Note: the PDK is modified. The flow below ran on ASAP7 with modified .lib files, in which the cells' delays, pin capacitances and power were randomly rescaled. The results are therefore not those of the original ASAP7. The other PDK files (.lef, .gds, wire RC) are unchanged.

===== src/rtl/round_sat_arbiter_if.sv =====
// Requester/result handshake bundle for round_sat_arbiter.
// master = requesters plus result sink, slave = the arbiter itself.
interface round_sat_arbiter_if #(
  parameter int NREQ  = 4,
  parameter int IN_W  = 16,
  parameter int OUT_W = 10
);
  localparam int ID_W = (NREQ > 1) ? $clog2(NREQ) : 1;

  logic [NREQ-1:0]      req_valid;
  logic [NREQ*IN_W-1:0] req_data;
  logic [NREQ-1:0]      req_ready;
  logic                 mode;
  logic                 out_valid;
  logic [OUT_W-1:0]     out_data;
  logic [ID_W-1:0]      out_id;
  logic                 sat_flag;
  logic                 out_ready;

  modport master (
    output req_valid, req_data, mode, out_ready,
    input  req_ready, out_valid, out_data, out_id, sat_flag
  );

  modport slave (
    input  req_valid, req_data, mode, out_ready,
    output req_ready, out_valid, out_data, out_id, sat_flag
  );
endinterface


===== src/rtl/round_sat_arbiter.sv =====
// Round-robin shared round-and-saturate unit: one registered result per cycle.
// SAT_STATS_EN adds a saturating count of clamped results (o_sat_count, i_stats_clr).
module round_sat_arbiter #(
  parameter int          NREQ      = 4,
  parameter int          IN_W      = 16,
  parameter int          FRAC_W    = 6,
  parameter int          OUT_W     = 10,
  parameter int          SAT_MAX   = 255,
  parameter logic [15:0] LFSR_SEED = 16'hACE1
) (
  input  logic                i_clk,
  input  logic                i_rst,
`ifdef SAT_STATS_EN
  input  logic                i_stats_clr,
  output logic [15:0]         o_sat_count,
`endif
  round_sat_arbiter_if.slave  bus
);
  localparam int ID_W = (NREQ > 1) ? $clog2(NREQ) : 1;
  localparam int T_W  = IN_W - FRAC_W + 1;
  localparam logic signed [31:0] SAT_P = 32'(SAT_MAX);
  localparam logic signed [31:0] SAT_N = -32'(SAT_MAX);
  localparam logic [15:0] SEED = (LFSR_SEED == 16'h0000) ? 16'h0001 : LFSR_SEED;

  logic                 r_out_valid;
  logic [OUT_W-1:0]     r_out_data;
  logic [ID_W-1:0]      r_out_id;
  logic                 r_sat_flag;
  logic [ID_W-1:0]      r_rr_ptr;
  logic [15:0]          r_lfsr;

  logic                 w_can_acc;
  logic                 w_gnt_vld;
  logic [ID_W-1:0]      w_gnt;
  logic [ID_W-1:0]      w_idx;
  logic                 w_xfer;
  logic [IN_W-1:0]      w_words [NREQ];
  logic [IN_W-1:0]      w_word;
  logic signed [IN_W-1:0] w_sh;
  logic [T_W-1:0]       w_t;
  logic                 w_inc;
  logic [T_W-1:0]       w_r;
  logic signed [31:0]   w_r32;
  logic [OUT_W-1:0]     w_res;
  logic                 w_sat;
  logic [15:0]          w_lfsr_nxt;
  logic [ID_W-1:0]      w_rr_nxt;

  assign w_can_acc = !r_out_valid || bus.out_ready;

  always_comb begin
    w_gnt_vld = 1'b0;
    w_gnt     = '0;
    w_idx     = '0;
    for (int k = 0; k < NREQ; k++) begin
      w_idx = ID_W'((int'(r_rr_ptr) + k) % NREQ);
      if (!w_gnt_vld && bus.req_valid[w_idx]) begin
        w_gnt_vld = 1'b1;
        w_gnt     = w_idx;
      end
    end
  end

  assign w_xfer = w_gnt_vld && w_can_acc && !i_rst;

  always_comb begin
    bus.req_ready = '0;
    if (w_xfer) bus.req_ready[w_gnt] = 1'b1;
  end

  always_comb begin
    for (int k = 0; k < NREQ; k++) w_words[k] = bus.req_data[k*IN_W +: IN_W];
  end

  assign w_word = w_words[w_gnt];
  assign w_sh   = $signed(w_word) >>> FRAC_W;
  assign w_t    = {w_sh[IN_W-FRAC_W-1], w_sh[IN_W-FRAC_W-1:0]};
  // Stochastic rounds up with probability f / 2^FRAC_W using the low LFSR bits.
  assign w_inc  = bus.mode ? (r_lfsr[FRAC_W-1:0] < w_word[FRAC_W-1:0]) : w_word[FRAC_W-1];
  assign w_r    = w_t + T_W'(w_inc);
  assign w_r32  = {{(32-T_W){w_r[T_W-1]}}, w_r};

  always_comb begin
    w_sat = 1'b0;
    w_res = w_r32[OUT_W-1:0];
    if (w_r32 > SAT_P) begin
      w_sat = 1'b1;
      w_res = SAT_P[OUT_W-1:0];
    end else if (w_r32 < SAT_N) begin
      w_sat = 1'b1;
      w_res = SAT_N[OUT_W-1:0];
    end
  end

  assign w_lfsr_nxt = {1'b0, r_lfsr[15:1]} ^ (r_lfsr[0] ? 16'hB400 : 16'h0000);
  assign w_rr_nxt   = ID_W'((int'(w_gnt) + 1) % NREQ);

  always_ff @(posedge i_clk or posedge i_rst) begin
    if (i_rst) begin
      r_out_valid <= 1'b0;
      r_out_data  <= '0;
      r_out_id    <= '0;
      r_sat_flag  <= 1'b0;
      r_rr_ptr    <= '0;
      r_lfsr      <= SEED;
    end else if (w_xfer) begin
      r_out_valid <= 1'b1;
      r_out_data  <= w_res;
      r_out_id    <= w_gnt;
      r_sat_flag  <= w_sat;
      r_rr_ptr    <= w_rr_nxt;
      if (bus.mode) r_lfsr <= w_lfsr_nxt;
    end else if (bus.out_ready) begin
      r_out_valid <= 1'b0;
    end
  end

  assign bus.out_valid = r_out_valid;
  assign bus.out_data  = r_out_data;
  assign bus.out_id    = r_out_id;
  assign bus.sat_flag  = r_sat_flag;

`ifdef SAT_STATS_EN
  logic [15:0] r_sat_count;

  always_ff @(posedge i_clk or posedge i_rst) begin
    if (i_rst) begin
      r_sat_count <= '0;
    end else if (i_stats_clr) begin
      r_sat_count <= '0;
    end else if (w_xfer && w_sat && (r_sat_count != 16'hFFFF)) begin
      r_sat_count <= r_sat_count + 16'd1;
    end
  end

  assign o_sat_count = r_sat_count;
`endif
endmodule

===== src/flat_wrapper.sv =====
// flat-port wrapper written by rule: the top's interface ports become plain ports
module round_sat_arbiter_flat 
#(
  parameter int          NREQ      = 4,
  parameter int          IN_W      = 16,
  parameter int          FRAC_W    = 6,
  parameter int          OUT_W     = 10,
  parameter int          SAT_MAX   = 255,
  parameter logic [15:0] LFSR_SEED = 16'hACE1
)
  (i_clk, i_rst, bus_req_valid, bus_req_data, bus_mode, bus_out_ready, bus_req_ready, bus_out_valid, bus_out_data, bus_out_id, bus_sat_flag);
  round_sat_arbiter_if #(.NREQ(NREQ), .IN_W(IN_W), .OUT_W(OUT_W)) bus_i ();
  input  logic i_clk;
  input  logic i_rst;
  input wire logic [$bits(bus_i.req_valid)-1:0] bus_req_valid;
  input wire logic [$bits(bus_i.req_data)-1:0] bus_req_data;
  input wire logic [$bits(bus_i.mode)-1:0] bus_mode;
  input wire logic [$bits(bus_i.out_ready)-1:0] bus_out_ready;
  output wire logic [$bits(bus_i.req_ready)-1:0] bus_req_ready;
  output wire logic [$bits(bus_i.out_valid)-1:0] bus_out_valid;
  output wire logic [$bits(bus_i.out_data)-1:0] bus_out_data;
  output wire logic [$bits(bus_i.out_id)-1:0] bus_out_id;
  output wire logic [$bits(bus_i.sat_flag)-1:0] bus_sat_flag;
  assign bus_i.req_valid = bus_req_valid;
  assign bus_i.req_data = bus_req_data;
  assign bus_i.mode = bus_mode;
  assign bus_i.out_ready = bus_out_ready;
  assign bus_req_ready = bus_i.req_ready;
  assign bus_out_valid = bus_i.out_valid;
  assign bus_out_data = bus_i.out_data;
  assign bus_out_id = bus_i.out_id;
  assign bus_sat_flag = bus_i.sat_flag;
  round_sat_arbiter #(.NREQ(NREQ), .IN_W(IN_W), .FRAC_W(FRAC_W), .OUT_W(OUT_W), .SAT_MAX(SAT_MAX), .LFSR_SEED(LFSR_SEED)) u_core (.i_clk(i_clk), .i_rst(i_rst), .bus(bus_i));
endmodule

===== config.mk =====
export PLATFORM = asap7
export DESIGN_NAME = round_sat_arbiter_flat
export DESIGN_NICKNAME = d
export VERILOG_FILES = /design/src/rtl/round_sat_arbiter_if.sv /design/src/rtl/round_sat_arbiter.sv /design/src/flat_wrapper.sv
export SDC_FILE = /design/constraint.sdc
export NUM_CORES = 1
export LEC_CHECK = 0
export BUFFER_PORTS_ARGS = -buffer_cell BUFx2_ASAP7_75t_R
export CAP_MARGIN = 10
export CORE_MARGIN = 1
export CORE_UTILIZATION = 58
export CORNER = TC
export CTS_CLUSTER_SIZE = 30
export DETAILED_ROUTE_END_ITERATION = 10
export PLACE_DENSITY = 0.88
export SYNTH_ARGS = -nofsm -noshare
export SYNTH_HDL_FRONTEND = slang
export SYNTH_SLANG_ARGS = --single-unit
export TC_NLDM_LIB_FILES = /design/modified/asap7sc7p5t_AO_RVT_TT_nldm_211120.lib /design/modified/asap7sc7p5t_INVBUF_RVT_TT_nldm_220122.lib /design/modified/asap7sc7p5t_OA_RVT_TT_nldm_211120.lib /design/modified/asap7sc7p5t_SIMPLE_RVT_TT_nldm_211120.lib /design/modified/asap7sc7p5t_SEQ_RVT_TT_nldm_220123.lib

===== constraint.sdc =====
# times in ps, capacitances in fF
create_clock -name i_clk -period 990 [get_ports i_clk]
set_clock_uncertainty 10 [all_clocks]
set_input_delay 247.5 -clock i_clk [delete_from_list [all_inputs] [get_ports i_clk]]
set_output_delay 247.5 -clock i_clk [all_outputs]
set_load 1 [all_outputs]

===== asap7_excerpts/config.mk =====
# From asap7/config.mk (excerpt)
# The design's config.mk overrides what is set with ?=.
export DONT_USE_CELLS          = *x1p*_ASAP7* *xp*_ASAP7*
export DONT_USE_CELLS          += SDF* ICG*
export PLACE_DENSITY ?= 0.60
export MIN_ROUTING_LAYER       ?= M2
export MIN_CLK_ROUTING_LAYER   ?= M4
export MAX_ROUTING_LAYER       ?= M7

===== asap7_excerpts/tech.lef =====
# From asap7/lef/asap7_tech_1x_201209.lef (excerpt)
LAYER M2
  TYPE ROUTING ;
  DIRECTION HORIZONTAL ;
  WIDTH 0.018 ;
  PITCH 0.045 0.036 ;
END M2
LAYER M3
  TYPE ROUTING ;
  DIRECTION VERTICAL ;
  PITCH 0.036 ;
  WIDTH 0.018 ;
END M3
LAYER M4
  TYPE ROUTING ;
  DIRECTION HORIZONTAL ;
  PITCH 0.048 ;
  WIDTH 0.024 ;
END M4
LAYER M5
  TYPE ROUTING ;
  DIRECTION VERTICAL ;
  PITCH 0.048 ;
  WIDTH 0.024 ;
END M5
LAYER M6
  TYPE ROUTING ;
  DIRECTION HORIZONTAL ;
  PITCH 0.064 ;
  WIDTH 0.032 ;
END M6
LAYER M7
  TYPE ROUTING ;
  DIRECTION VERTICAL ;
  PITCH 0.064 ;
  WIDTH 0.032 ;
  TYPE ROUTING ;
  DIRECTION VERTICAL ;
END M7
# From asap7/lef/asap7sc7p5t_28_R_1x_220121a.lef (excerpt)
SITE asap7sc7p5t
  CLASS CORE ;
  SIZE 0.054 BY 0.270 ;
END asap7sc7p5t

===== asap7_excerpts/setRC.tcl =====
# From asap7/setRC.tcl (excerpt)
# Resistance in kohm and capacitance in fF, per um of wire. Final timing uses extracted values instead.
set_layer_rc -layer M2 -resistance 4.62311E-02 -capacitance 1.84542E-01
set_layer_rc -layer M3 -resistance 3.63251E-02 -capacitance 1.53955E-01
set_layer_rc -layer M4 -resistance 2.03083E-02 -capacitance 1.89434E-01
set_layer_rc -layer M5 -resistance 1.93005E-02 -capacitance 1.71593E-01
set_layer_rc -layer M6 -resistance 1.18619E-02 -capacitance 1.76146E-01
set_layer_rc -layer M7 -resistance 1.25311E-02 -capacitance 1.47030E-01
set_wire_rc -signal -resistance 3.23151E-02 -capacitance 1.73323E-01
set_wire_rc -clock -resistance 5.13971E-02 -capacitance 1.44549E-01

===== asap7_excerpts/modified/cells.lib =====
/* Modified .lib (not the original ASAP7 values) */
/* Excerpt of the modified library that the flow read. It holds, for a selection of cell families,
   the type with the most total area after synthesis of the first run. It also covers part of the
   worst setup path after synthesis of the first run. Some of that path's arcs have their delay
   table, with only the index points near the path's slews and loads. Where several tables fit an
   arc's edges, the slowest sets its delay; tables that set no delay on this path are left out. The
   other tables are samples, cut to their first index points. All files have the units and
   conditions of the first. Other cells, attributes and tables are omitted. */
/* /design/modified/asap7sc7p5t_AO_RVT_TT_nldm_211120.lib (modified) */
library (asap7sc7p5t_AO_RVT_TT_nldm_211120) {
  delay_model : table_lookup;
  capacitive_load_unit (1,ff);
  leakage_power_unit : "1pW";
  time_unit : "1ps";
  voltage_unit : "1V";
  nom_voltage : 0.7;
  lu_table_template (delay_template_7x7_x1) {
    variable_1 : input_net_transition;
    variable_2 : total_output_net_capacitance;
  }
  cell (AO21x1_ASAP7_75t_R) {
    area : 0.08748;
    leakage_power () {
      value : 140.746;
    }
    pin (Y) {
      direction : output;
      function : "(A1 * A2) + (B)";
      max_capacitance : 46.08;
      timing () {
        related_pin : "A1";
        timing_sense : positive_unate;
        timing_type : combinational;
        cell_rise (delay_template_7x7_x1) {
          index_1 ("5, 10");
          index_2 ("0.72, 1.44");
          values ( \
            "9.42396, 11.2736", \
            "10.0502, 11.8989" \
          );
        }
      }
    }
    pin (A1) {
      direction : input;
      capacitance : 0.533784;
      rise_capacitance : 0.533784;
      fall_capacitance : 0.52558;
    }
    pin (A2) {
      direction : input;
      capacitance : 0.547219;
      rise_capacitance : 0.547219;
      fall_capacitance : 0.546826;
    }
    pin (B) {
      direction : input;
      capacitance : 0.547908;
      rise_capacitance : 0.54193;
      fall_capacitance : 0.547908;
    }
  }
}
/* /design/modified/asap7sc7p5t_INVBUF_RVT_TT_nldm_220122.lib (modified) */
library (asap7sc7p5t_INVBUF_RVT_TT_nldm_211120) {
  lu_table_template (delay_template_7x7_x1) {
    variable_1 : input_net_transition;
    variable_2 : total_output_net_capacitance;
  }
  cell (BUFx2_ASAP7_75t_R) {
    area : 0.0729;
    leakage_power () {
      value : 122.783;
    }
    pin (Y) {
      direction : output;
      function : "A";
      max_capacitance : 92.16;
      timing () {
        related_pin : "A";
        timing_sense : positive_unate;
        timing_type : combinational;
        cell_rise (delay_template_7x7_x1) {
          index_1 ("5, 10, 20");
          index_2 ("2.88, 5.76, 11.52, 23.04");
          values ( \
            "21.3145, 27.6032, 39.6426, 63.4118", \
            "23.1122, 29.5161, 41.4839, 65.2269", \
            "26.5356, 32.7965, 44.7615, 68.5536" \
          );
        }
      }
    }
    pin (A) {
      direction : input;
      capacitance : 0.571679;
      rise_capacitance : 0.571679;
      fall_capacitance : 0.571626;
    }
  }
  cell (INVx1_ASAP7_75t_R) {
    area : 0.04374;
    leakage_power () {
      value : 49.624;
    }
    pin (Y) {
      direction : output;
      function : "!A";
      max_capacitance : 46.08;
      timing () {
        related_pin : "A";
        timing_sense : negative_unate;
        timing_type : combinational;
        cell_rise (delay_template_7x7_x1) {
          index_1 ("5, 10, 20");
          index_2 ("23.04, 46.08");
          values ( \
            "50.3952, 98.4957", \
            "51.2902, 99.3888", \
            "53.2682, 101.31" \
          );
        }
      }
    }
    pin (A) {
      direction : input;
      capacitance : 0.818305;
      rise_capacitance : 0.818305;
      fall_capacitance : 0.817934;
    }
  }
}
/* /design/modified/asap7sc7p5t_OA_RVT_TT_nldm_211120.lib (modified) */
library (asap7sc7p5t_OA_RVT_TT_nldm_211120) {
  lu_table_template (delay_template_7x7_x1) {
    variable_1 : input_net_transition;
    variable_2 : total_output_net_capacitance;
  }
  power_lut_template (power_template_7x7_x1) {
    variable_1 : input_transition_time;
    variable_2 : total_output_net_capacitance;
  }
  cell (OA21x2_ASAP7_75t_R) {
    area : 0.10206;
    leakage_power () {
      value : 128.032;
    }
    pin (Y) {
      direction : output;
      function : "(A1 * B) + (A2 * B)";
      max_capacitance : 92.16;
      timing () {
        related_pin : "B";
        timing_sense : positive_unate;
        timing_type : combinational;
        when : "(A1 * !A2)";
        cell_rise (delay_template_7x7_x1) {
          index_1 ("10, 20, 40");
          index_2 ("2.88, 5.76");
          values ( \
            "17.5689, 21.7883", \
            "19.0756, 23.2874", \
            "21.7865, 26.0352" \
          );
        }
      }
      internal_power () {
        related_pin : "B";
        when : "(!A1 * A2)";
        rise_power (power_template_7x7_x1) {
          index_1 ("5, 10");
          index_2 ("1.44, 2.88, 5.76");
          values ( \
            "0.154469, 0.161933, 0.169507", \
            "0.151176, 0.158415, 0.166182" \
          );
        }
      }
    }
    pin (A1) {
      direction : input;
      capacitance : 0.759917;
      rise_capacitance : 0.749589;
      fall_capacitance : 0.759917;
    }
    pin (A2) {
      direction : input;
      capacitance : 0.801301;
      rise_capacitance : 0.799976;
      fall_capacitance : 0.801301;
    }
    pin (B) {
      direction : input;
      capacitance : 0.784536;
      rise_capacitance : 0.784536;
      fall_capacitance : 0.774202;
    }
  }
}
/* /design/modified/asap7sc7p5t_SIMPLE_RVT_TT_nldm_211120.lib (modified) */
library (asap7sc7p5t_SIMPLE_RVT_TT_nldm_211120) {
  lu_table_template (delay_template_7x7_x1) {
    variable_1 : input_net_transition;
    variable_2 : total_output_net_capacitance;
  }
  power_lut_template (power_template_7x7_x1) {
    variable_1 : input_transition_time;
    variable_2 : total_output_net_capacitance;
  }
  cell (AND2x2_ASAP7_75t_R) {
    area : 0.08748;
    leakage_power () {
      value : 131.812;
    }
    pin (Y) {
      direction : output;
      function : "(A * B)";
      max_capacitance : 92.16;
      internal_power () {
        related_pin : "B";
        rise_power (power_template_7x7_x1) {
          index_1 ("5, 10, 20");
          index_2 ("1.44, 2.88, 5.76");
          values ( \
            "0.131323, 0.137268, 0.143356", \
            "0.128786, 0.134666, 0.140894", \
            "0.124217, 0.12763, 0.13306" \
          );
        }
      }
    }
    pin (A) {
      direction : input;
      capacitance : 0.521992;
      rise_capacitance : 0.521992;
      fall_capacitance : 0.507711;
    }
    pin (B) {
      direction : input;
      capacitance : 0.568428;
      rise_capacitance : 0.568107;
      fall_capacitance : 0.568428;
    }
  }
  cell (AND3x1_ASAP7_75t_R) {
    area : 0.08748;
    pin (Y) {
      direction : output;
      function : "(A * B * C)";
      max_capacitance : 46.08;
      timing () {
        related_pin : "A";
        timing_sense : positive_unate;
        timing_type : combinational;
        cell_rise (delay_template_7x7_x1) {
          index_1 ("20, 40, 80");
          index_2 ("0.72, 1.44");
          values ( \
            "15.3784, 17.573", \
            "18.2534, 20.5139", \
            "22.1409, 24.4059" \
          );
        }
      }
    }
    pin (A) {
      direction : input;
      capacitance : 0.636935;
      rise_capacitance : 0.63623;
      fall_capacitance : 0.636935;
    }
    pin (B) {
      direction : input;
      capacitance : 0.597256;
      rise_capacitance : 0.597256;
      fall_capacitance : 0.584389;
    }
    pin (C) {
      direction : input;
      capacitance : 0.596473;
      rise_capacitance : 0.596473;
      fall_capacitance : 0.582419;
    }
  }
  cell (MAJx2_ASAP7_75t_R) {
    area : 0.13122;
    leakage_power () {
      value : 300.861;
    }
    pin (Y) {
      direction : output;
      function : "(A * B) + (A * C) + (B * C)";
      max_capacitance : 92.16;
      timing () {
        related_pin : "A";
        timing_sense : positive_unate;
        timing_type : combinational;
        cell_rise (delay_template_7x7_x1) {
          index_1 ("5, 10, 20");
          index_2 ("1.44, 2.88, 5.76");
          values ( \
            "15.0465, 17.7164, 22.2498", \
            "16.0707, 18.7354, 23.2685", \
            "18.3167, 20.9709, 25.5035" \
          );
        }
      }
    }
    pin (A) {
      direction : input;
      capacitance : 0.549809;
      rise_capacitance : 0.549474;
      fall_capacitance : 0.549809;
    }
    pin (B) {
      direction : input;
      capacitance : 1.03749;
      rise_capacitance : 1.02927;
      fall_capacitance : 1.03749;
    }
    pin (C) {
      direction : input;
      capacitance : 0.882289;
      rise_capacitance : 0.882289;
      fall_capacitance : 0.881524;
    }
  }
  cell (NAND2x1_ASAP7_75t_R) {
    area : 0.08748;
    leakage_power () {
      value : 124.993;
    }
    pin (Y) {
      direction : output;
      function : "(!A) + (!B)";
      max_capacitance : 46.08;
      timing () {
        related_pin : "A";
        timing_sense : negative_unate;
        timing_type : combinational;
        cell_rise (delay_template_7x7_x1) {
          index_1 ("5, 10, 20");
          index_2 ("0.72, 1.44");
          values ( \
            "8.61299, 11.0733", \
            "10.0368, 12.5778", \
            "13.0731, 15.5662" \
          );
        }
      }
    }
    pin (A) {
      direction : input;
      capacitance : 1.23773;
      rise_capacitance : 1.23773;
      fall_capacitance : 1.19246;
    }
    pin (B) {
      direction : input;
      capacitance : 1.23791;
      rise_capacitance : 1.23605;
      fall_capacitance : 1.23791;
    }
  }
  cell (NOR2x1_ASAP7_75t_R) {
    area : 0.08748;
    leakage_power () {
      value : 59.0852;
    }
    pin (Y) {
      direction : output;
      function : "(!A * !B)";
      max_capacitance : 46.08;
      timing () {
        related_pin : "A";
        timing_sense : negative_unate;
        timing_type : combinational;
        cell_rise (delay_template_7x7_x1) {
          index_1 ("5, 10");
          index_2 ("0.72, 1.44");
          values ( \
            "8.54645, 11.13", \
            "9.93105, 12.535" \
          );
        }
      }
    }
    pin (A) {
      direction : input;
      capacitance : 1.2517;
      rise_capacitance : 1.20468;
      fall_capacitance : 1.2517;
    }
    pin (B) {
      direction : input;
      capacitance : 1.27147;
      rise_capacitance : 1.27147;
      fall_capacitance : 1.26839;
    }
  }
  cell (OR3x1_ASAP7_75t_R) {
    area : 0.08748;
    leakage_power () {
      value : 118.544;
    }
    pin (Y) {
      direction : output;
      function : "(A) + (B) + (C)";
      max_capacitance : 46.08;
      timing () {
        related_pin : "A";
        timing_sense : positive_unate;
        timing_type : combinational;
        cell_rise (delay_template_7x7_x1) {
          index_1 ("5, 10, 20");
          index_2 ("0.72, 1.44");
          values ( \
            "7.45063, 9.1644", \
            "8.38902, 10.0995", \
            "9.99902, 11.7137" \
          );
        }
      }
    }
    pin (A) {
      direction : input;
      capacitance : 0.768962;
      rise_capacitance : 0.768962;
      fall_capacitance : 0.766236;
    }
    pin (B) {
      direction : input;
      capacitance : 0.718981;
      rise_capacitance : 0.704266;
      fall_capacitance : 0.718981;
    }
    pin (C) {
      direction : input;
      capacitance : 0.719352;
      rise_capacitance : 0.703265;
      fall_capacitance : 0.719352;
    }
  }
  cell (TIEHIx1_ASAP7_75t_R) {
    area : 0.04374;
    leakage_power () {
      value : 1.26264;
    }
    pin (H) {
      direction : output;
      function : "1";
    }
  }
  cell (XNOR2x2_ASAP7_75t_R) {
    area : 0.16038;
    leakage_power () {
      value : 269.652;
    }
    pin (Y) {
      direction : output;
      function : "(A * B) + (!A * !B)";
      max_capacitance : 92.16;
      timing () {
        related_pin : "A";
        timing_sense : positive_unate;
        timing_type : combinational;
        when : "B";
        cell_rise (delay_template_7x7_x1) {
          index_1 ("5, 10, 20");
          index_2 ("1.44, 2.88, 5.76");
          values ( \
            "22.1207, 25.8538, 32.2649", \
            "23.287, 27.0197, 33.432", \
            "25.5579, 29.2783, 35.6667" \
          );
        }
      }
    }
    pin (A) {
      direction : input;
      capacitance : 0.953202;
      rise_capacitance : 0.949025;
      fall_capacitance : 0.953202;
    }
    pin (B) {
      direction : input;
      capacitance : 0.921541;
      rise_capacitance : 0.921541;
      fall_capacitance : 0.819055;
    }
  }
}
/* /design/modified/asap7sc7p5t_SEQ_RVT_TT_nldm_220123.lib (modified) */
library (asap7sc7p5t_SEQ_RVT_TT_nldm_220123) {
  lu_table_template (delay_template_7x7) {
    variable_1 : input_net_transition;
    variable_2 : total_output_net_capacitance;
  }
  power_lut_template (passive_power_template_7x1) {
    variable_1 : input_transition_time;
  }
  cell (DFFASRHQNx1_ASAP7_75t_R) {
    area : 0.37908;
    leakage_power () {
      value : 409.748;
    }
    pin (QN) {
      direction : output;
      function : "IQN";
      max_capacitance : 46.08;
      timing () {
        related_pin : "CLK";
        timing_sense : non_unate;
        timing_type : rising_edge;
        cell_rise (delay_template_7x7) {
          index_1 ("5, 10");
          index_2 ("0.72, 1.44, 2.88");
          values ( \
            "34.8745, 38.4014, 44.2011", \
            "36.0473, 39.573, 45.3767" \
          );
        }
      }
    }
    pin (CLK) {
      direction : input;
      capacitance : 0.629543;
      rise_capacitance : 0.629543;
      fall_capacitance : 0.627091;
      internal_power () {
        when : "(!D * !RESETN * !SETN * !QN)";
        rise_power (passive_power_template_7x1) {
          index_1 ("5, 10");
          values ( \
            "0.205601, 0.203363" \
          );
        }
      }
    }
    pin (D) {
      direction : input;
      capacitance : 0.763883;
      rise_capacitance : 0.763883;
      fall_capacitance : 0.759907;
    }
    pin (RESETN) {
      direction : input;
      capacitance : 1.00611;
      rise_capacitance : 1.00611;
      fall_capacitance : 1.00276;
    }
    pin (SETN) {
      direction : input;
      capacitance : 1.46805;
      rise_capacitance : 1.46505;
      fall_capacitance : 1.46805;
    }
    ff (IQN,IQNN) {
      clear : "!SETN";
      clocked_on : "CLK";
      next_state : "!D";
      preset : "!RESETN";
    }
  }
}

Results with the modified .lib:
# ---- Yosys cells after proc, flatten, opt, wreduce, memory -nomap -nowiden
# Index checks and enable logic that the tools add are counted.
dict set report classes {
  order_cmp 10
  n_bitwise 2
  n_mux 30
  addsub 5
  reduce_logical 14
}
# op count
set op_table {}
lappend op_table {{2-to-1 mux 16 bit} 3}
lappend op_table {{binary-select mux 16 bit (select 2 bit)} 1}
lappend op_table {{2-to-1 mux 10 bit} 2}
lappend op_table {{XOR 15 x 16 -> 16 bit} 1}
lappend op_table {{less-than comparator 2 x 3 -> 1 bit (second input constant)} 5}
lappend op_table {{2-to-1 mux 1 bit} 14}
lappend op_table {{adder 10 x 2 -> 11 bit} 1}
lappend op_table {{> comparator 11 x 9 -> 1 bit (second input constant)} 1}
lappend op_table {{less-than comparator 11 x 9 -> 1 bit (second input constant)} 1}
lappend op_table {{binary-select mux 1 bit (select 2 bit)} 4}
lappend op_table {{2-to-1 mux 2 bit} 4}
lappend op_table {{logical AND 1 bit} 6}
lappend op_table {{less-than comparator 6 bit} 1}
lappend op_table {{logical NOT 1 bit} 5}
lappend op_table {{adder 2 x 1 -> 2 bit (second input constant)} 2}
lappend op_table {{adder 2 bit (second input constant)} 2}
lappend op_table {{2-to-1 mux 4 bit} 1}
lappend op_table {{greater-or-equal comparator 3 bit (second input constant)} 1}
lappend op_table {{inverter 2 -> 3 bit} 1}
lappend op_table {{demux 1 bit (select 2 bit)} 1}
lappend op_table {{greater-or-equal comparator 2 x 1 -> 1 bit (second input constant)} 1}
lappend op_table {{AND reduction 2 bit} 1}
lappend op_table {{nonzero test 2 bit} 1}
lappend op_table {{logical OR 1 bit} 1}
dict set report totals {
  word_cells 67
  ff_bits 32
}

# ---- Logic depth before layout (Yosys ltp)
# Gate-level depths: netlist of the first run.
dict set report depth {
  word_depth 22
  mapped_depth 16
}

# ---- Worst setup path after synthesis of the first run
# Ideal clock, no wire load.
dict set report synth_path {
  path_type {input -> output}
  startpoint {input i_rst}
  endpoint {output bus_req_ready[0]}
  setup_slack_ps 301.9
  n_path_buf 1
  path_stages 5
  t_arrival_ps 430.6
  path_cell_list {INVx1 > AND2x2 > OA21x2 > BUFx2 > AND3x1}
}
dict set report synth_between {
  elab_chain_cells 3
}
# item line_no
set synth_rtl {}
lappend synth_rtl {{from (decl)} flat_wrapper.sv:14} ;# input logic i_rst;
lappend synth_rtl {{logical NOT 1 bit} round_sat_arbiter.sv:64} ;# assign w_xfer = w_gnt_vld && w_can_acc && !i_rst;
lappend synth_rtl {{logical AND 1 bit} round_sat_arbiter.sv:64}
lappend synth_rtl {{2-to-1 mux 4 bit} round_sat_arbiter.sv:68} ;# if (w_xfer) bus.req_ready[w_gnt] = 1'b1;
lappend synth_rtl {{to (decl)} flat_wrapper.sv:19} ;# output wire logic [$bits(bus_i.req_ready)-1:0] bus_req_ready;
# Every way passes these cells.

# ---- Worst setup path in the final report of the first run
dict set report layout_path {
  startpoint {input i_rst}
  endpoint {output bus_req_ready[2]}
}
# The elaborated chain is that of the path after synthesis.

# ---- The excerpt's cells in the synthesized netlist of the first run
# lib_cell count total_area_um2
set synth_cells_by_type {}
lappend synth_cells_by_type {DFFASRHQNx1 31 11.751}
lappend synth_cells_by_type {AND2x2 49 4.287}
lappend synth_cells_by_type {OA21x2 22 2.245}
lappend synth_cells_by_type {AO21x1 25 2.187}
lappend synth_cells_by_type {AND3x1 18 1.575}
lappend synth_cells_by_type {NAND2x1 16 1.400}
lappend synth_cells_by_type {OR3x1 16 1.400}
lappend synth_cells_by_type {XNOR2x2 8 1.283}
lappend synth_cells_by_type {BUFx2 16 1.166}
lappend synth_cells_by_type {INVx1 25 1.094}
lappend synth_cells_by_type {NOR2x1 3 0.262}
lappend synth_cells_by_type {MAJx2 1 0.131}
lappend synth_cells_by_type {TIEHIx1 1 0.044}
lappend synth_cells_by_type {{other types (25)} 82 11.387}
lappend synth_cells_by_type {total 313 40.212}

# ---- Slew, load and delay along the worst setup path after synthesis of the first run
# Ideal clock, no wire load.
dict set report synth_launch {
  path_type {input -> output}
  input_arrival_ps 247.5
}
# lib_cell arc edges input_slew_ps load_fF arc_delay_ps t_out_ps
set synth_arcs {}
lappend synth_arcs {INVx1 {A -> Y} {fall -> rise} 0.0 35.38 75.3 322.8}
lappend synth_arcs {AND2x2 {A -> Y} {rise -> rise} 164.2 3.04 26.2 349.0}
lappend synth_arcs {OA21x2 {B -> Y} {rise -> rise} 12.8 3.47 18.9 367.8}
lappend synth_arcs {BUFx2 {A -> Y} {rise -> rise} 13.9 11.27 42.2 410.1}
lappend synth_arcs {AND3x1 {A -> Y} {rise -> rise} 54.8 1.00 20.6 430.6}
dict set report synth_path_end {
  t_arrival_ps 430.6
  required_ps 732.5
  setup_slack_ps 301.9
}

Results with the modified .lib:
==> results of run 1 <==
[how the worst max path moves through the flow]
stage | end | slack (ps) | cells past startpoint
floorplan | bus_req_ready[0] | 302 | 5
global placement | bus_req_ready[0] | 256 | 6
CTS | bus_req_ready[3] | 252 | 6
global route | bus_req_ready[2] | 241 | 6
finish | bus_req_ready[2] | 249 | 6
detailed placement | bus_req_ready[3] | 252 | 6
[stage by stage]
stage / hold slack, ps / util (%) / cells / instance area [µm²]
final: 23.9 / 73.0 / 479 / 48.9
after global routing: 25.3 / 73.0 / 479 / 48.9
after CTS: 23.9 / 73.0 / 479 / 48.9
after detailed placement: 26.5 / 71.5 / 471 / 47.9
after global placement: 26.2 / 71.5 / 471 / 47.9
after floorplan: 25.2 / - / 343 / 41.5
[cell families after synthesis]
| group | Yosys count | share of synthesized area (%) |
|---|---|---|
| AO/OA/AOI/OAI | 107 | 31.8 |
| XOR/XNOR | 13 | 5.22 |
| adder cells (fa/ha/maj) | 1 | 0.326 |
| buffers and inverters | 46 | 7.43 |
| flip-flops | 31 | 29.2 |
| other | 1 | 0.109 |
| AND/OR/NAND/NOR | 114 | 25.9 |
[flip-flops by register name, indices dropped and copies added, names as in the netlist]
register,count
u_core.bus.out_data,9
u_core.bus.out_id,2
u_core.bus.out_valid,1
u_core.bus.sat_flag,1
u_core.r_lfsr,16
u_core.r_rr_ptr,2
[synthesized netlist by cell type (all sizes together)]
library cell	number	area, µm²
NOR2	3	0.262
TIEHI	1	0.0437
AO22	1	0.131
OAI22	6	0.875
AO221	1	0.146
OR5	1	0.117
MAJ	1	0.131
BUF	21	1.90
XOR2	4	0.642
OA31	1	0.219
INV	25	1.09
OAI21	4	0.467
AO211	6	1.40
AOI22	2	0.292
AO32	1	0.117
OA211	15	1.75
NOR3	1	0.160
AO21	25	2.19
OA21	22	2.25
NAND3	3	0.481
AND4	2	0.204
AND3	19	1.68
XNOR2	9	1.46
OA22	3	0.437
NAND2	16	1.40
OR3	16	1.40
DFFASRHQN	31	11.8
AOI221	1	0.204
AND2	49	4.29
AND5	2	0.233
AO31	1	0.233
AOI21	18	2.10
OR2	2	0.175
[critical path, cell delays in order]
cell	delay, ps
BUFx2	16
INVx1	81
AND2x2	28
OA21x2	56
AND3x1	24
BUFx2	19
[per-layer routing]
| metal | track usage (%) | up-vias |
|---|---|---|
| M7 | 0 | - |
| M6 | 0 | 0 |
| M5 | 5.02 | 0 |
| M4 | 3.33 | 46 |
| M3 | 17.4 | 218 |
| M2 | 20.0 | 1645 |
| M1 | - | 1270 |
[report_power, final]
group / switching [mW] / internal [mW]
combinational: 0.0918 / 0.0754
sequential: 0.0128 / 0.0414
clock: 0.0162 / 0.0116
[layout by cell type, fill, tap and decap left out, drive strengths merged, types with 2 or more instances in the layout]
master | synthesis | final
OA21 | 22 | 22
AND2 | 49 | 49
INV | 25 | 26
AND5 | 2 | 2
AND3 | 19 | 19
XNOR2 | 9 | 9
NAND3 | 3 | 3
XOR2 | 4 | 4
OR3 | 16 | 16
NAND2 | 16 | 16
OAI21 | 4 | 4
OA22 | 3 | 3
BUF | 21 | 96
AO211 | 6 | 6
OA211 | 15 | 15
TIEHI | 1 | 31
DFFASRHQN | 31 | 31
OR2 | 2 | 2
AOI22 | 2 | 2
NOR2 | 3 | 3
AO21 | 25 | 25
AND4 | 2 | 2
AOI21 | 18 | 18
OAI22 | 6 | 6
[final cells by class]
| cell class | instances | area [µm²] |
|---|---|---|
| Multi-Input combinational cell | 235 | 25.4 |
| Fill cell | 361 | 18.1 |
| Sequential cell | 31 | 11.8 |
| Timing Repair Buffer | 89 | 6.49 |
| Tap cell | 60 | 1.75 |
| Tie cell | 31 | 1.36 |
| Inverter | 25 | 1.09 |
| Clock buffer | 7 | 0.948 |
| Clock inverter | 1 | 0.0583 |
==> flow_metrics.env, run 1 <==
export IMPL_cts_buffers=5
export IMPL_worst_ep_arrival_time_ps=484
export IMPL_netlist_instances=313
export IMPL_io_buffers=89
export IMPL_setup_violations=0
export IMPL_die_w_um=10.3
export IMPL_vias=3179
export IMPL_worstPathRequired_ps=733
export IMPL_clkTransAtPathRegs_ps=40
export IMPL_rrSetupSlack_ps=579
export IMPL_gr_usage_all_layers_pct=9.30
export IMPL_worstMarginPinSlew_ps=197
export IMPL_dr_pass1_iters=2
export IMPL_startpoint="i_rst"
export IMPL_p_leak_nw=36.7
export IMPL_cts_root_buffer="BUFx2"
export IMPL_yosysWarnings=1
export IMPL_final_hold_viol_count=0
export IMPL_cts_resized=0
export IMPL_pin_count=90
export IMPL_status="complete, no violations"
export IMPL_coreArea_um2=66.9
export IMPL_ant_nets=0
export IMPL_rsz0062_at_grt="false"
export IMPL_hold_path_depth=1
export IMPL_grt_max_degree=33
export IMPL_m3_length_um=367
export IMPL_gp_congestion=0.519
export IMPL_drv_cap=0
export IMPL_n_antenna_cell=0
export IMPL_critPathKind="in2out"
export IMPL_post_dp_hpwl_um=656
export IMPL_fin_crit_ps=741
export IMPL_rows=30
export IMPL_critPathMaxFanout=32
export IMPL_maxSlewViolCount=0
export IMPL_powerDensity_mw_per_mm2=5100
export IMPL_ff2ff_path_depth=11
export IMPL_wirelength_um=807
export IMPL_grt_overflow=0
export IMPL_relSlewSlack_pct=38.4
export IMPL_min_period_over_period_pct=74.9
export IMPL_holdCritStartpoint="u_core.r_lfsr[6]"
export IMPL_remaining_drc_errors=0
export IMPL_initial_utilization_pct=60.1
export IMPL_wl_m2_um=290
export IMPL_via_per_inst=6.64
export IMPL_holdBufCountCts=0
export IMPL_synth_sequential_area_ratio_pct=29.2
export IMPL_ys_ff_latch=31
export IMPL_drt_initial_drc_count=39
export IMPL_netlist_area_um2=40.2
export IMPL_reg2reg_to="u_core.bus.sat_flag"
export IMPL_p_total_uw=249
export IMPL_syn_avg_cell_area_um2=0.128
export IMPL_timing_final_ws_setup_ps=249
export IMPL_synth_cell_types=38
export IMPL_worstSetupStartpointType="input port"
export IMPL_clockBufferDepth=2
export IMPL_grt_pass1_wl_mm=1.33
export IMPL_clkLatencyLatePin_ps=58
export IMPL_die_y_um=10.3
export IMPL_h_tree_depth=2
export IMPL_grt_pass1_vias=3110
export IMPL_top_layer="M5"
export IMPL_cp_end_kind="output port"
export IMPL_m4_length_um=93
export IMPL_ir_worst_vdd_mv=1.31
export IMPL_rr_startpoint="u_core.r_rr_ptr[0]"
export IMPL_hp_class="reg2reg"
export IMPL_syn_to_final_growth_pct=21.5
export IMPL_timing_fmax_mhz=1350
export IMPL_fin_tns_setup_ps=0
export IMPL_layout_nets=490
export IMPL_drive_gt1_share_pct=50.1
export IMPL_min_to="u_core.r_lfsr[6]"
export IMPL_fp_dieArea_um2=107
export IMPL_postCtsSetupRepairBufs=0
export IMPL_clock_sinks=31
export IMPL_preCtsSetupSlack_ps=252
export IMPL_cts_tree="built"
export IMPL_wl_per_cell_um=1.68
(Power assumes the default switching activity.)
==> inputs of run 2 (changes only) <==
--- a/config.mk
+++ b/config.mk
@@ -8,11 +8,11 @@
 export BUFFER_PORTS_ARGS = -buffer_cell BUFx2_ASAP7_75t_R
 export CAP_MARGIN = 10
 export CORE_MARGIN = 1
-export CORE_UTILIZATION = 58
+export CORE_UTILIZATION = 54
 export CORNER = TC
 export CTS_CLUSTER_SIZE = 30
 export DETAILED_ROUTE_END_ITERATION = 10
-export PLACE_DENSITY = 0.88
+export PLACE_DENSITY = 0.83
 export SYNTH_ARGS = -nofsm -noshare
 export SYNTH_HDL_FRONTEND = slang
 export SYNTH_SLANG_ARGS = --single-unit
==> constraint.sdc (replaced) <==
# times in ps, capacitances in fF
create_clock -name i_clk -period 760 [get_ports i_clk]
set_clock_uncertainty 10 [all_clocks]
set_input_delay 190 -clock i_clk [delete_from_list [all_inputs] [get_ports i_clk]]
set_output_delay 190 -clock i_clk [all_outputs]
set_load 1 [all_outputs]
Results with the modified .lib:
==> run 2 against run 1 <==
Net effect:
- die area up 6.0%
- clock power down 3%
- register-to-register slack worse by 230 ps
- critical path type unchanged
- critical endpoint unchanged
==> flow_metrics.env, run 2 (synthesis gave the netlist of run 1 again) <==
export IMPL_rows=31
export IMPL_preCtsSetupSlack_ps=185
export IMPL_gp_congestion=0.545
export IMPL_pin_count=90
export IMPL_setup_violations=0
export IMPL_worstMarginPinSlew_ps=170
export IMPL_fin_tns_setup_ps=0
export IMPL_coreArea_um2=71.9
export IMPL_rsz0062_at_grt="false"
export IMPL_largest_reg_flops=16
export IMPL_io_buffers=89
export IMPL_cts_buffers=5
export IMPL_drive_gt1_share_pct=50.2
export IMPL_layout_nets=492
export IMPL_wl_m2_um=292
export IMPL_postCtsSetupRepairBufs=0
export IMPL_worst_ep_arrival_time_ps=377
export IMPL_fin_crit_ps=577
export IMPL_cts_tree="built"
export IMPL_n_antenna_cell=0
export IMPL_ir_worst_vdd_mv=1.76
export IMPL_m4_length_um=91
export IMPL_maxSlewViolCount=0
export IMPL_use_m2_pct=19.4
export IMPL_min_period_over_period_pct=76.0
export IMPL_die_w_um=10.6
export IMPL_worstPathRequired_ps=560
export IMPL_critPathKind="in2out"
export IMPL_finalNonFillerCells=482
export IMPL_clock_sinks=31
export IMPL_dp_cells=475
export IMPL_h_tree_depth=2
export IMPL_grt_busiest_layer="M2"
export IMPL_syn_to_final_growth_pct=21.3
export IMPL_drv_cap=0
export IMPL_clockBufferDepth=2
export IMPL_timing_final_ws_setup_ps=183
export IMPL_p_leak_nw=36.4
export IMPL_cts_resized=0
export IMPL_hp_class="reg2reg"
export IMPL_cp_end_kind="output port"
export IMPL_gr_usage_all_layers_pct=9.55
export IMPL_critPathMaxFanout=31
export IMPL_p_total_uw=317
export IMPL_timing_fmax_mhz=1730
export IMPL_wl_per_cell_um=1.75
export IMPL_clkTransAtPathRegs_ps=38
export IMPL_globalRoutem3Util_pct=19.4
export IMPL_seqCellArea_um2=11.8
export IMPL_cts_root_buffer="BUFx2"
export IMPL_grt_overflow=0
export IMPL_m3_length_um=408
export IMPL_fp_dieArea_um2=113
export IMPL_final_hold_viol_count=0
export IMPL_place_area_um2=48.2
export IMPL_initial_utilization_pct=56.0
export IMPL_nFillCells=417
export IMPL_post_dp_hpwl_um=679
export IMPL_powerDensity_mw_per_mm2=6500
export IMPL_grt_pass1_wl_mm=1.39
export IMPL_grtUsagem4_pct=3.77
export IMPL_vias=3209
export IMPL_remaining_drc_errors=0
export IMPL_relSlewSlack_pct=46.8
export IMPL_status="complete, no violations"
export IMPL_via_per_inst=6.66
export IMPL_drt_initial_drc_count=66
export IMPL_ant_nets=0
export IMPL_design_area_um2=48.8
export IMPL_grt_max_degree=33
export IMPL_largest_register="u_core.r_lfsr"
export IMPL_multi_input_area_um2=25.4
export IMPL_die_y_um=10.6
export IMPL_hold_slack_ps=24.5
export IMPL_dr_pass1_iters=3
export IMPL_wirelength_um=842
export IMPL_grt_pass1_vias=3120
export IMPL_holdBufCountCts=0
export IMPL_worstSetupStartpointType="input port"
export IMPL_final_common_cell="BUFx2"
export IMPL_clkLatencyLatePin_ps=57
export IMPL_final_cell_mix="BUFx2 (94), AND2x2 (49), DFFASRHQNx1 (31), TIEHIx1 (31)"
export IMPL_fin_util_pct=67.9
run 2: cell types whose count changed in the layout (fill, tap and decap cells not counted):
cell and change:
BUFx10 +1, BUFx24 -1, BUFx3 +1
run 2: critical path, stage by stage:
cell and delay [ps]:
BUFx2 22, NAND2x1 12, OA211x2 35, OAI21x1 68, AND3x1 25, BUFx2 18
run 2: per-layer routing:
| layer | part of all wire [%] | vias to the layer above |
|---|---|---|
| M1 | - | 1272 |
| M2 | 35 | 1692 |
| M3 | 48 | 196 |
| M4 | 11 | 49 |
| M5 | 5.9 | 0 |
| M6 | 0 | 0 |
| M7 | 0 | - |
run 2: path summary, 6_finish.rpt:
check	startpoint	end	slack, ps	cells after the start
worst max register to register	u_core.r_rr_ptr[0]	u_core.bus.out_data[0]	352	11
min in group asynchronous	i_rst	u_core.r_lfsr[8]	173	3
worst max-delay path	bus_req_valid[0]	bus_req_ready[2]	183	6
worst min-delay path	u_core.r_lfsr[6]	u_core.r_lfsr[6]	25	1
worst min register to register	u_core.r_lfsr[6]	u_core.r_lfsr[6]	25	1
max in group asynchronous	i_rst	u_core.r_lfsr[0]	507	3
run 2: cell type report:
class,instances,share of cell area [%]
sequential,31,24.1
clock inverter,1,0.120
inverter,25,2.24
tie,31,2.78
timing repair buffer,91,13.9
multi-input combinational,235,52.1
clock buffer,6,1.05
tap,62,3.71
run 2: power by group:
| part | internal [mW] | switching [mW] | total (mW) | leakage, nW |
|---|---|---|---|---|
| registers | 0.0540 | 0.0161 | 0.0701 | 8.36 |
| logic | 0.0994 | 0.121 | 0.220 | 27.5 |
| clock network | 0.00677 | 0.0202 | 0.0269 | 0.541 |
| total | 0.160 | 0.157 | 0.317 | 36.4 |
